[config.mk]
export PLATFORM = ihp-sg13g2
export DESIGN_NAME = scan_chain_driver
export DESIGN_NICKNAME = d
export VERILOG_FILES = /design/src/rtl/scan_chain_driver.sv
export SDC_FILE = /design/constraint.sdc
export NUM_CORES = 1
export LEC_CHECK = 0
export BUFFER_PORTS_ARGS = -buffer_cell sg13g2_buf_1
export CAP_MARGIN = 20
export CORE_MARGIN = 30
export CORE_UTILIZATION = 58
export DETAILED_ROUTE_END_ITERATION = 10
export HOLD_SLACK_MARGIN = 0.1
export PLACE_DENSITY = 0.79
export RECOVER_POWER = 100
export SLEW_MARGIN = 20
export SYNTH_ARGS = -nofsm -noshare
export SYNTH_HDL_FRONTEND = slang
export SYNTH_SLANG_ARGS = --single-unit
[constraint.sdc]
create_clock -name i_clk -period 1.4 [get_ports i_clk]
set_clock_uncertainty 0.1 [all_clocks]
set_input_delay 0.14 -clock i_clk [delete_from_list [all_inputs] [get_ports i_clk]]
set_output_delay 0.14 -clock i_clk [all_outputs]
set_load 0.005 [all_outputs]
[src/rtl/scan_chain_driver.sv]
// scan_chain_driver: byte-fed serial scan chain shifter with an rx holding register.
// Optional capture loopback is compiled in with SCAN_CHAIN_DRIVER_LOOPBACK_EN.
module scan_chain_driver (
  input  logic       i_clk,
  input  logic       i_rstn,
  input  logic       i_start,
  input  logic [7:0] i_len,
  input  logic       i_abort,
  output logic       o_busy,
  output logic       o_done,
  input  logic [7:0] i_txData,
  input  logic       i_txValid,
  output logic       o_txReady,
  output logic [7:0] o_rxData,
  output logic       o_rxValid,
  input  logic       i_rxReady,
  output logic       o_chainIn,
  input  logic       i_chainOut,
  output logic       o_doShift,
  input  logic       i_driveReq,
  output logic       o_canDrive
`ifdef SCAN_CHAIN_DRIVER_LOOPBACK_EN
  ,
  input  logic       i_loopback
`endif
);

  typedef enum logic [1:0] {
    IDLE,
    LOAD,
    SHIFT,
    DONE
  } state_e;

  state_e     state_q;
  logic [7:0] len_q;
  logic [7:0] cnt_q;
  logic [7:0] tx_q;
  logic [7:0] acc_q;
  logic [7:0] rx_data_q;
  logic       rx_valid_q;
  logic       can_drive_q;

  logic [2:0] bit_idx;
  logic       last_bit;
  logic       byte_end;
  logic       stall;
  logic       shift_go;
  logic       tx_bit;
  logic       cap_bit;
  logic       start_go;
  logic [7:0] acc_d;

  assign bit_idx  = cnt_q[2:0];
  assign last_bit = (cnt_q == len_q);
  assign byte_end = (bit_idx == 3'd7) || last_bit;
  // Only a byte push can collide with a full holding register.
  assign stall    = (state_q == SHIFT) && byte_end
                    && rx_valid_q && !i_rxReady;
  assign shift_go = (state_q == SHIFT) && !stall;
  assign tx_bit   = tx_q[bit_idx];
  assign start_go = (state_q == IDLE) && i_start && !i_abort;

`ifdef SCAN_CHAIN_DRIVER_LOOPBACK_EN
  assign cap_bit   = i_loopback ? o_chainIn : i_chainOut;
  assign o_doShift = shift_go && !i_loopback;
`else
  assign cap_bit   = i_chainOut;
  assign o_doShift = shift_go;
`endif

  assign o_chainIn  = shift_go && tx_bit;
  assign o_busy     = (state_q == LOAD) || (state_q == SHIFT);
  assign o_txReady  = (state_q == LOAD);
  assign o_done     = (state_q == DONE);
  assign o_rxData   = rx_data_q;
  assign o_rxValid  = rx_valid_q;
  assign o_canDrive = can_drive_q;

  always_comb begin
    acc_d          = acc_q;
    acc_d[bit_idx] = cap_bit;
  end

  always_ff @(posedge i_clk) begin
    if (!i_rstn) begin
      state_q     <= IDLE;
      len_q       <= '0;
      cnt_q       <= '0;
      tx_q        <= '0;
      acc_q       <= '0;
      rx_data_q   <= '0;
      rx_valid_q  <= 1'b0;
      can_drive_q <= 1'b0;
    end else begin
      can_drive_q <= i_driveReq && (state_q == IDLE) && !start_go;
      if (i_abort) begin
        state_q    <= IDLE;
        rx_valid_q <= 1'b0;
      end else begin
        if (rx_valid_q && i_rxReady)
          rx_valid_q <= 1'b0;
        unique case (state_q)
          IDLE: begin
            if (i_start) begin
              len_q   <= i_len;
              cnt_q   <= '0;
              acc_q   <= '0;
              state_q <= LOAD;
            end
          end
          LOAD: begin
            if (i_txValid) begin
              tx_q    <= i_txData;
              state_q <= SHIFT;
            end
          end
          SHIFT: begin
            if (!stall) begin
              cnt_q <= cnt_q + 8'd1;
              if (byte_end) begin
                rx_data_q  <= acc_d;
                rx_valid_q <= 1'b1;
                acc_q      <= '0;
                state_q    <= last_bit ? DONE : LOAD;
              end else begin
                acc_q <= acc_d;
              end
            end
          end
          DONE: state_q <= IDLE;
          default: state_q <= IDLE;
        endcase
      end
    end
  end

endmodule

# [After elaboration in Yosys (flattened, before gate mapping)]
# Index checks and enable logic that the tools add are counted.
[classes] addsub=1 magnitude_cmp=2 n_eq_ne=9 muxes=21 n_bitwise=3 n_reduce_logical=25
[ops] op="$mux 8" count=4
[ops] op="$pmux 8 s2" count=2
[ops] op="$reduce_and 4->1" count=3
[ops] op="$logic_and 1x1->1" count=11
[ops] op="$mux 2" count=5
[ops] op="$add 8x1->8 const B" count=1
[ops] op="$bwmux 8" count=1
[ops] op="$eq 8x8->1" count=1
[ops] op="$ne 2x2->1 const B" count=4
[ops] op="$pmux 2 s4" count=1
[ops] op="$mux 1" count=6
[ops] op="$reduce_and 3->1" count=2
[ops] op="$eq 2x2->1 const B" count=2
[ops] op="$logic_not 1->1" count=4
[ops] op="$lt 3x4->1 const B" count=1
[ops] op="$bmux 1 s3" count=1
[ops] op="$demux 1 s3" count=1
[ops] op="$eq 3x3->1 const B" count=1
[ops] op="$ge 3x1->1 const B" count=1
[ops] op="$not 1->1" count=3
[ops] op="$eq 2x1->1 const B" count=1
[ops] op="$logic_not 2->1" count=1
[ops] op="$logic_or 1x1->1" count=2
[ops] op="$reduce_bool 2->1" count=1
[ops] op="$reduce_or 2->1" count=1
[totals] ff_bits=44 in_bits=24 output_inout_bits=15 elab_cells=69

# [Longest topological paths before layout]
# Gate-level depths: netlist of run 1.
[depth] word_depth=8 depth_mapped=8 ltp_nobuf=5

# [Least setup slack after synthesis of run 1]
# No wires, ideal clock.
[synth_path] kind="register to register" startpoint="reg cnt_q[2]" endpoint="reg rx_data_q[0], in the netlist o_rxData[0]" setup_ns=0.121 arrival_ns=0.967 t_required_ns=1.179 setup_slack_ns=0.212 stages_incl_launch_ff=9 n_path_buf=3 synth_period_minus_slack_ns=1.188 path_cell_list="dfrbpq_1 -> buf_8 -> xnor2_1 -> nand4_1 -> o21ai_1 -> buf_4 -> and2_1 -> buf_8 -> o21ai_1"
[synth_via] elab_chain_cells=7 elab_cells_between_ends=14 classes_between="order compare (2); eq/ne (2); mux (3); bitwise (1); reduce/logical (6)"
[synth_lines] element="from (decl)" line_no="37" rtl="logic [7:0] cnt_q;"
[synth_lines] element="from (signal assigned)" line_no="120" rtl="cnt_q <= cnt_q + 8'd1;"
[synth_lines] element="branches (longest 7 deep; another with $lt 3x4->1)"
[synth_lines] element="to (signal assigned)" line_no="92" rtl="rx_data_q <= '0;"
[synth_lines] element="to (signal assigned)" line_no="122" rtl="rx_data_q <= acc_d;"
[synth_lines] element="to (decl)" line_no="40" rtl="logic [7:0] rx_data_q;"
# Parallel ways; which one is timed is not known.
# A chain may end at the register's enable or synchronous reset.

# [Final worst setup path of run 1]
[layout_path] startpoint="reg cnt_q[2]" endpoint="reg cnt_q[6]"
[layout_via] elab_chain_cells=7 elab_cells_between_ends=11 classes_between="add/sub (1); eq/ne (3); mux (2); reduce/logical (5)"
[layout_lines] element="branches (longest 7 deep; another with $add 8x1->8)"
# Parallel ways; which one is timed is not known. The select of a mux whose other input is x is not followed.

==> flow_metrics.env, run 1 <==
export IMPL_fin_total_pwr_mw=2.54
export IMPL_wl_metal3_mm=4.16
export IMPL_yosysWarnings=1
export IMPL_cts_buffers=9
export IMPL_drtAntennaViolNets=0
export IMPL_period_minus_slack_ps=1430
export IMPL_peakVddDrop_uv=6080
export IMPL_post_place_ws_ps=-6.48
export IMPL_reg2reg_depth=8
export IMPL_start_kind="flop"
export IMPL_grt_pass1_wl_mm=15.4
export IMPL_grt_max_degree=9
export IMPL_dp_hpwl_mm=7.45
export IMPL_worstPathRequired_ps=1400
export IMPL_hp_start="i_abort"
export IMPL_clock_path_buffers=2
export IMPL_start_util_pct=60.2
export IMPL_run_status="finished, violations left"
export IMPL_min_period_over_period_pct=102
export IMPL_grt_antenna_before_repair=0
export IMPL_die_width_um=150
export IMPL_switchingPower_mw=0.438
export IMPL_maxCapViolCount=0
export IMPL_rrSetupSlack_ps=-30
export IMPL_cts_root_buf="buf_4"
export IMPL_fillers=339
export IMPL_grt_overflow=0
export IMPL_cp_end_kind="flop"
export IMPL_routabilityCongestion=0.503
export IMPL_slew_viol_final=0
export IMPL_rsz0062_at_grt="yes"
export IMPL_p_leak_nw=142
export IMPL_p_int_mw=2.10
export IMPL_drc=0
export IMPL_dr_pass1_iters=4
export IMPL_drive_above_1_share_pct=9.39
export IMPL_clk_latency_ps=230
export IMPL_die_y_um=150
export IMPL_fin_hold_ws_ps=133
export IMPL_drv_fanout=0
export IMPL_comb_power_share_pct=11.0
export IMPL_final_hold_violation_count=0
export IMPL_taps=0
export IMPL_p_seq_share_pct=68.1
export IMPL_setup_viol=14
export IMPL_dr_wl_metal4_um=557
export IMPL_vias=2508
export IMPL_routed_via_density=5.89
export IMPL_drt_metal2_wl_mm=5.47
export IMPL_dieArea_sq_um=22400
export IMPL_power_share_switching_pct=17.2
export IMPL_cts_sinks=44
export IMPL_maxSlewHeadroom_pct=91.2
export IMPL_clk_pin_slew_ps=50
export IMPL_violations="setup timing"
export IMPL_min_to="state_q[0]"
export IMPL_insertedDiodeCount=0
export IMPL_critPathKind="reg2reg"
export IMPL_crit_arrival_ps=1430
export IMPL_clockPowerShare_pct=20.9
export IMPL_drt_iter0_markers=180
export IMPL_design_core_area_sq_um=7760
export IMPL_wl_per_cell_um=23.9
export IMPL_utilization_pct=78.0
export IMPL_r2r_start="cnt_q[2]"
export IMPL_min_path_cells=3
export IMPL_placementRows=23
export IMPL_area_growth_pct=29.5
export IMPL_powerDensity_nw_per_um2=420
export IMPL_instances_no_fill=426
export IMPL_ys_ff_latch=44
export IMPL_synthDistinctLibCells=33
export IMPL_r2r_end="cnt_q[6]"
export IMPL_syn_cell_area_sq_um=4680
export IMPL_layout_nets=448
export IMPL_grt_pass1_vias=2425
export IMPL_placed_cells=379
export IMPL_crit_fanout=4
export IMPL_grt_util_all_layers_pct=6.17
export IMPL_cts_tree="done"
export IMPL_wl_mm=10.2
export IMPL_fmax_ghz=0.700
export IMPL_worstMarginPinSlew_ps=222
export IMPL_portBuffers=38
export IMPL_seq_area_frac_synth_pct=46.1
export IMPL_worst_slack_ps=-29.0
export IMPL_synth_cells=277
export IMPL_ios=39
export IMPL_htree_levels=3
export IMPL_syn_avg_cell_area_sq_um=16.9
export IMPL_hold_path_class="in2reg"
per-layer routing:
metal   track usage, %  part of all wire, %  up-vias
Metal5               0                    0        -
Metal4          0.0825                  5.5        0
Metal3            9.15                   41      108
Metal2            16.3                   54     1126
Metal1               -                    -     1274
logic make-up after synthesis:
kind of cell              after synthesis  share of synthesized area [%]
xor gates and xnor gates                8                           2.48
AOI/OAI and AO/OA                      48                           10.3
muxes                                  25                           10.1
buffers and inverters                  25                           5.20
and+or+nand+nor                       126                           25.6
DFF                                    44                           46.1
other                                   1                          0.155
worst max-delay path: stages (launching register included):
cell and delay [ps]:
dfrbpq_2 210, buf_2 80, xnor2_1 120, nand4_1 180
o21ai_1 150, buf_1 140, buf_1 110, a221oi_1 100
o21ai_1 110
cell usage after synthesis (all sizes together):
cell type  count  area (sq um)
a21o           2          25.4
a21oi         10           102
a221oi         4          58.1
a22oi          4          43.4
and2          24           218
and3           6          76.2
and4           4          58.1
buf           21           221
dfrbpq        44          2160
inv            4          21.8
mux2          24           435
mux4           1          38.1
nand2         25           181
nand2b        10          96.2
nand3          9          81.6
nand3b         2          25.4
nand4         21           229
nor2          11          79.8
nor2b          4          39.9
nor3           6          61.7
o21ai         28           254
or2            1          9.07
or3            1          12.7
or4            2          29.0
tiehi          1          7.26
xnor2          8           116
cell type report:
type | instances | area, sq um | area share, %
timing repair buffer | 114 | 1110 | 18.3
multi-input combinational | 207 | 2290 | 37.8
inverter | 4 | 23.6 | 0.390
clock buffer | 9 | 131 | 2.16
sequential | 44 | 2160 | 35.7
tie | 44 | 319 | 5.27
clock inverter | 4 | 21.8 | 0.360
how the worst max path moves through the flow:
stage | start | to | cells after the start
after floorplan | cnt_q[2] | o_rxData[0] | 8
after global placement | cnt_q[0] | acc_q[0] | 7
after detailed placement | cnt_q[0] | o_rxData[0] | 7
after CTS | cnt_q[2] | o_chainIn | 8
after global routing | len_q[6] | o_rxData[1] | 7
final | cnt_q[2] | cnt_q[6] | 8
what timing repair did:
| action | in CTS | in global routing |
|---|---|---|
| resized for setup | 18 | 15 |
| hold endpoints to repair | 20 | 0 |
| hold buffers | 20 | 0 |
| pin swaps | 6 | 13 |
| setup buffers | 5 | 9 |
| endpoints found under the setup margin | 14 | 20 |
registers in the layout (all words and copies together) (netlist names):
signal	count
tx_q	8
o_canDrive	1
len_q	8
state_q	2
o_rxValid	1
acc_q	8
cnt_q	8
o_rxData	8
metrics by stage:
| step | setup TNS (ps) | instance area [sq um] |
|---|---|---|
| after floorplan | 0 | 4990 |
| after global placement | 0 | 5360 |
| after detailed placement | -6.48 | 5360 |
| after CTS | -7.25 | 5950 |
| after global routing | -2510 | 6050 |
| final | -163 | 6050 |
power groups by stage:
stage          logic, mW  registers, mW  clock network, mW
2_1_floorplan      0.151           1.75                  0
3_3_place_gp       0.200           1.75                  0
3_5_place_dp       0.205           1.75                  0
4_1_cts            0.248           1.73              0.549
5_1_grt            0.301           1.73              0.591
6_report           0.280           1.73              0.531
layout by cell type (no fill, tap or decap), types with 3 or more instances in the layout:
master	instances
nor3_1	4
a221oi_1	4
and3_1	5
buf_2	11
inv_1	7
tiehi	44
buf_1	79
nand2b_1	9
o21ai_1	28
nand4_1	21
dlygate4sd3_1	20
dfrbpq_2	3
dfrbpq_1	41
a22oi_1	4
buf_4	10
nand3_1	9
xnor2_1	8
nand2_1	25
mux2_1	24
and2_1	24
a21oi_1	8
nor2_1	9
Note: power is estimated with default switching activity, not from simulation.
==> run 2: changes to the inputs <==
Settings changed: CORE_UTILIZATION 58 to 59, CTS_BUF_LIST set to sg13g2_buf_4 sg13g2_buf_8, PLACE_DENSITY 0.79 to 0.8.
==> run 2 against run 1 <==
Net effect: the run now ends clean; sequential cell count did not move; design area down 0.93%; critical path type unchanged; global-route usage up 0.076 points; fmax grew 2.4%; worst setup slack better by 34 ps; highest routed layer unchanged.
==> flow_metrics.env, run 2 (synthesis results as in run 1) <==
export IMPL_placementRows=23
export IMPL_cpLargestDelayFamily="compound AO/OA/AOI/OAI gates"
export IMPL_worstPathRequired_ps=1400
export IMPL_clk_latency_ps=230
export IMPL_post_dp_cell_area_sq_um=5320
export IMPL_final_hold_violation_count=0
export IMPL_routabilityCongestion=0.493
export IMPL_grt_overflow=0
export IMPL_cp_cell_sequence="xnor2_1, nand4_1, o21ai_1, buf_4, a21oi_2, buf_8, o21ai_1"
export IMPL_layout_commonest_cell="buf_1"
export IMPL_cts_tree="done"
export IMPL_ios=39
export IMPL_die_width_um=149
export IMPL_crit_fanout=8
export IMPL_cts_buffers=9
export IMPL_layout_common_cells="buf_1, tiehi, dfrbpq_1"
export IMPL_critPathKind="reg2reg"
export IMPL_cts_root_buf="buf_4"
export IMPL_fmax_ghz=0.717
export IMPL_period_minus_slack_ps=1400
export IMPL_powerDensity_nw_per_um2=426
export IMPL_grt_pass1_wl_mm=15.6
export IMPL_switchingPower_mw=0.447
export IMPL_grt_util_all_layers_pct=6.25
export IMPL_taps=0
export IMPL_hold_path_class="in2reg"
export IMPL_vias=2475
export IMPL_wl_metal3_mm=4.44
export IMPL_routed_via_density=5.94
export IMPL_cp_end_kind="flop"
export IMPL_crit_arrival_ps=1390
export IMPL_drc=0
export IMPL_start_kind="flop"
export IMPL_insertedDiodeCount=0
export IMPL_area_growth_pct=28.3
export IMPL_drive_above_1_share_pct=9.35
export IMPL_cp_slowest_cell="dfrbpq_2"
export IMPL_clockPowerShare_pct=21.1
export IMPL_drv_fanout=0
export IMPL_p_int_mw=2.11
export IMPL_wl_per_cell_um=24.4
export IMPL_die_y_um=149
export IMPL_drtAntennaViolNets=0
export IMPL_portBuffers=38
export IMPL_drt_iter0_markers=216
export IMPL_dr_pass1_iters=4
export IMPL_dp_hpwl_mm=7.22
export IMPL_fin_total_pwr_mw=2.55
export IMPL_dieArea_sq_um=22200
export IMPL_fin_area_sq_um=6000
export IMPL_layout_nets=439
export IMPL_power_share_switching_pct=17.5
export IMPL_crit_path_frequent_cell="o21ai_1"
export IMPL_grt_antenna_before_repair=0
export IMPL_p_leak_nw=143
export IMPL_max_stage_delay_ps=220
export IMPL_wl_mm=10.2
export IMPL_run_status="finished clean"
export IMPL_maxCapViolCount=0
export IMPL_fillers=318
export IMPL_drt_metal2_wl_mm=5.27
export IMPL_rsz0062_at_grt="yes"
export IMPL_design_core_area_sq_um=7680
export IMPL_worstMarginPinSlew_ps=224
export IMPL_min_period_over_period_pct=99.6
export IMPL_p_seq_share_pct=67.7
export IMPL_clk_pin_slew_ps=50
export IMPL_htree_levels=3
export IMPL_start_util_pct=60.9
export IMPL_timing_critical_path_buf_inv=2
export IMPL_comb_power_share_pct=11.2
export IMPL_clock_path_buffers=2
export IMPL_dr_wl_metal4_um=454
export IMPL_cts_sinks=44
export IMPL_peakVddDrop_uv=3870
export IMPL_grt_max_degree=9
export IMPL_grt_pass1_vias=2506
export IMPL_maxSlewHeadroom_pct=91.1
export IMPL_slew_viol_final=0
export IMPL_setup_viol=0
==> run 2: path summary, 6_finish.rpt <==
path	startpoint	to	slack, ps	depth (start not counted)
setup / recovery	cnt_q[1]	acc_q[6]	5	7
hold / removal	i_start	state_q[0]	160	5
setup reg to reg	cnt_q[1]	acc_q[6]	5	7
hold reg to reg	acc_q[7]	acc_q[7]	180	2
==> run 2: tightest hold or removal path: stages <==
cell and delay [ps]:
buf_1 90, nor2_1 70, a21oi_1 50, nand2b_1 50, a21oi_1 60
==> run 2: final cells by class <==
class	instances	area [sq um]	share of cell area (%)
clock inverters	4	21.8	0.363
tie cells	44	319	5.32
repair buffers	105	1060	17.7
flip-flops and latches	44	2170	36.1
clock buffers	9	131	2.18
inverters	4	21.8	0.363
multi-input cells	207	2280	38.0
==> run 2: power by group through the flow <==
stage                     clock, mW  combinational, mW  sequential, mW
final                         0.538              0.286            1.73
after global routing          0.594              0.310            1.73
after CTS                     0.542              0.248            1.73
after detailed placement          0              0.208            1.75
after global placement            0              0.205            1.75
after floorplan                   0              0.151            1.75
==> run 2: layer usage <==
layer	vias up	global-route usage, %	share of wire, %
Metal5	-	0	0
Metal4	0	0	4.5
Metal3	97	9.72	44
Metal2	1118	15.9	52
Metal1	1260	-	-
==> run 2: metrics by stage <==
stage / hold slack, ps / std cells / setup WS [ps] / utilization, % / setup TNS [ps]
after global routing: 164 / 417 / -69.4 / 78.1 / -646
after detailed placement: 167 / 371 / -16.3 / 69.3 / -37.1
final: 163 / 417 / 4.92 / 78.1 / 0
after CTS: 138 / 405 / -26.0 / 76.2 / -26.0
after global placement: 164 / 371 / 23.5 / 69.3 / 0
after floorplan: 134 / 320 / 212 / - / 0
==> run 2: timing repair <==
item | in CTS | in global routing
pin swaps | 3 | 16
hold endpoints to repair | 20 | 0
setup buffers | 1 | 12
hold buffers | 20 | 0
endpoints found under the setup margin | 11 | 18
resized for setup | 12 | 14
==> run 3: changes to the inputs <==
Settings changed: PLACE_DENSITY 0.8 to 0.83, REMOVE_ABC_BUFFERS set to 1.
==> run 3 against run 2 <==
Net effect: the run now ends with setup timing unresolved; critical endpoint is now state_q[0]; first-iteration DRC count is 19% higher; total power shrank 0.70%; fmax fell by 1.4%; largest power group unchanged; non-clock buffer count rose by 10; count of clock-buffer cells in the layout did not move; sequential power about the same; via count rose by 3.2%; clock power decreased by 4%.
==> flow_metrics.env, run 3 (synthesis results as in run 1) <==
export IMPL_cts_root_buf="buf_4"
export IMPL_worst_slack_ps=-14.7
export IMPL_wl_mm=10.5
export IMPL_start_util_pct=60.9
export IMPL_period_minus_slack_ps=1410
export IMPL_maxSlewHeadroom_pct=85.4
export IMPL_cts_sinks=44
export IMPL_layout_commonest_cell="buf_1"
export IMPL_critPathKind="reg2reg"
export IMPL_reg2reg_depth=7
export IMPL_dp_hpwl_mm=7.48
export IMPL_drive_above_1_share_pct=10.1
export IMPL_hp_start="i_abort"
export IMPL_drc=0
export IMPL_run_status="finished, violations left"
export IMPL_utilization_pct=79.7
export IMPL_ios=39
export IMPL_worstPathRequired_ps=1400
export IMPL_crit_fanout=3
export IMPL_vias=2553
export IMPL_timing_critical_path_buf_inv=2
export IMPL_comb_power_share_pct=11.2
export IMPL_fillers=296
export IMPL_worstMarginPinSlew_ps=366
export IMPL_layout_nets=449
export IMPL_min_path_cells=3
export IMPL_drt_metal2_wl_mm=5.38
export IMPL_min_period_over_period_pct=101
export IMPL_area_growth_pct=30.8
export IMPL_dr_pass1_iters=4
export IMPL_violations="setup timing"
export IMPL_routed_via_density=5.98
export IMPL_slew_viol_final=0
export IMPL_clock_path_buffers=2
export IMPL_portBuffers=38
export IMPL_final_hold_violation_count=0
export IMPL_cp_end_kind="flop"
export IMPL_taps=0
export IMPL_layout_common_cells="buf_1, tiehi, dfrbpq_1"
export IMPL_switchingPower_mw=0.432
export IMPL_fmax_ghz=0.707
export IMPL_max_stage_delay_ps=220
export IMPL_crit_arrival_ps=1410
export IMPL_drt_iter0_markers=258
export IMPL_clk_latency_ps=230
export IMPL_cts_tree="done"
export IMPL_placementRows=23
export IMPL_design_core_area_sq_um=7680
export IMPL_hold_path_class="in2reg"
export IMPL_die_y_um=149
export IMPL_clockPowerShare_pct=20.5
export IMPL_grt_max_degree=9
export IMPL_p_leak_nw=142
export IMPL_cpLargestDelayFamily="simple AND/OR/NAND/NOR gates"
export IMPL_dieArea_sq_um=22200
export IMPL_grt_pass1_vias=2462
export IMPL_htree_levels=3
export IMPL_rrSetupSlack_ps=-10
export IMPL_start_kind="flop"
export IMPL_power_share_switching_pct=17.0
export IMPL_grt_util_all_layers_pct=6.24
export IMPL_r2r_end="state_q[0]"
export IMPL_clk_pin_slew_ps=40
export IMPL_rsz0062_at_grt="yes"
export IMPL_min_to="state_q[0]"
export IMPL_setup_viol=1
export IMPL_cts_buffers=9
export IMPL_r2r_start="len_q[1]"
export IMPL_p_int_mw=2.10
export IMPL_fin_hold_ws_ps=154
export IMPL_dr_wl_metal4_um=653
export IMPL_instances_no_fill=427
export IMPL_insertedDiodeCount=0
export IMPL_placed_cells=376
export IMPL_cp_cell_sequence="xnor2_1, nand4_1, o21ai_1, buf_2, buf_1, nand3_1, a21oi_1"
export IMPL_grt_pass1_wl_mm=15.7
export IMPL_powerDensity_nw_per_um2=414
export IMPL_drtAntennaViolNets=0
export IMPL_p_seq_share_pct=68.3
export IMPL_peakVddDrop_uv=4600
export IMPL_wl_metal3_mm=4.43
export IMPL_routabilityCongestion=0.525
export IMPL_drv_fanout=0
export IMPL_maxCapViolCount=0
export IMPL_grt_antenna_before_repair=0
export IMPL_grt_overflow=0
export IMPL_finalSetupTns_ps=-14.7
export IMPL_wl_per_cell_um=24.6
export IMPL_die_width_um=149
export IMPL_cp_slowest_cell="dfrbpq_1"
-- run 3: changes by cell type in the layout (fill, tap and decap cells not counted), moves of 2 or more --
cell      delta
buf_8        +3
buf_1       +10
buf_2        -2
dfrbpq_1     -5
dfrbpq_2     +5
-- run 3: layout make-up --
cell class / instances / area (sq um) / share of cell area [%]
clock buffers: 9 / 131 / 2.14
clock inverters: 4 / 21.8 / 0.356
inverters: 4 / 21.8 / 0.356
multi-input cells: 207 / 2280 / 37.2
flip-flops and latches: 44 / 2180 / 35.6
tie cells: 44 / 319 / 5.22
repair buffers: 115 / 1170 / 19.1
-- run 3: how the worst max path moves through the flow --
stage / depth (start not counted) / slack, ps / from / to
2_1_floorplan: 5 / -280 / cnt_q[2] / acc_q[0]
3_3_place_gp: 7 / 110 / cnt_q[5] / state_q[0]
3_5_place_dp: 7 / 30 / len_q[2] / state_q[0]
4_1_cts: 6 / 2 / len_q[6] / o_chainIn
5_1_grt: 7 / -120 / len_q[1] / state_q[0]
6_report: 7 / -10 / len_q[1] / state_q[0]
-- run 3: power by group through the flow --
| stage | combinational [mW] | sequential (mW) | clock (mW) |
|---|---|---|---|
| floorplan | 0.114 | 1.75 | 0 |
| global placement | 0.202 | 1.75 | 0 |
| detailed placement | 0.207 | 1.75 | 0 |
| CTS | 0.242 | 1.73 | 0.534 |
| global route | 0.305 | 1.73 | 0.573 |
| finish | 0.284 | 1.73 | 0.519 |
-- run 3: repair_timing --
action | in CTS | in global routing
gates resized for setup | 12 | 26
setup buffers | 0 | 18
pin swaps | 1 | 20
hold buffers | 20 | 0
endpoints found under the setup margin | 2 | 31
hold endpoints to repair | 20 | 0
gates cloned | 0 | 0
-- run 3: per-stage QoR --
stage	total power, mW	setup WS (ps)	cell area [sq um]
after CTS	2.51	1.53	5890
after global placement	1.95	108	5360
final	2.54	-14.7	6120
after floorplan	1.86	-276	4770
after detailed placement	1.96	27.8	5360
after global routing	2.61	-119	6120
-- run 3: per-layer routing --
metal,global-route usage (%),part of all wire (%),up-vias
Metal5,0,0.62,-
Metal4,0.0205,6.2,6
Metal3,10.1,42,139
Metal2,15.4,51,1134
Metal1,-,-,1274
-- run 3: worst register-to-register path, delay by kind of cell, from the launching register on --
kind | cells | stage delay [ps]
AOI/OAI and AO/OA | 2 | 250
buffers and inverters | 2 | 250
and+or+nand+nor | 2 | 330
xor gates and xnor gates | 1 | 130
DFF | 1 | 220
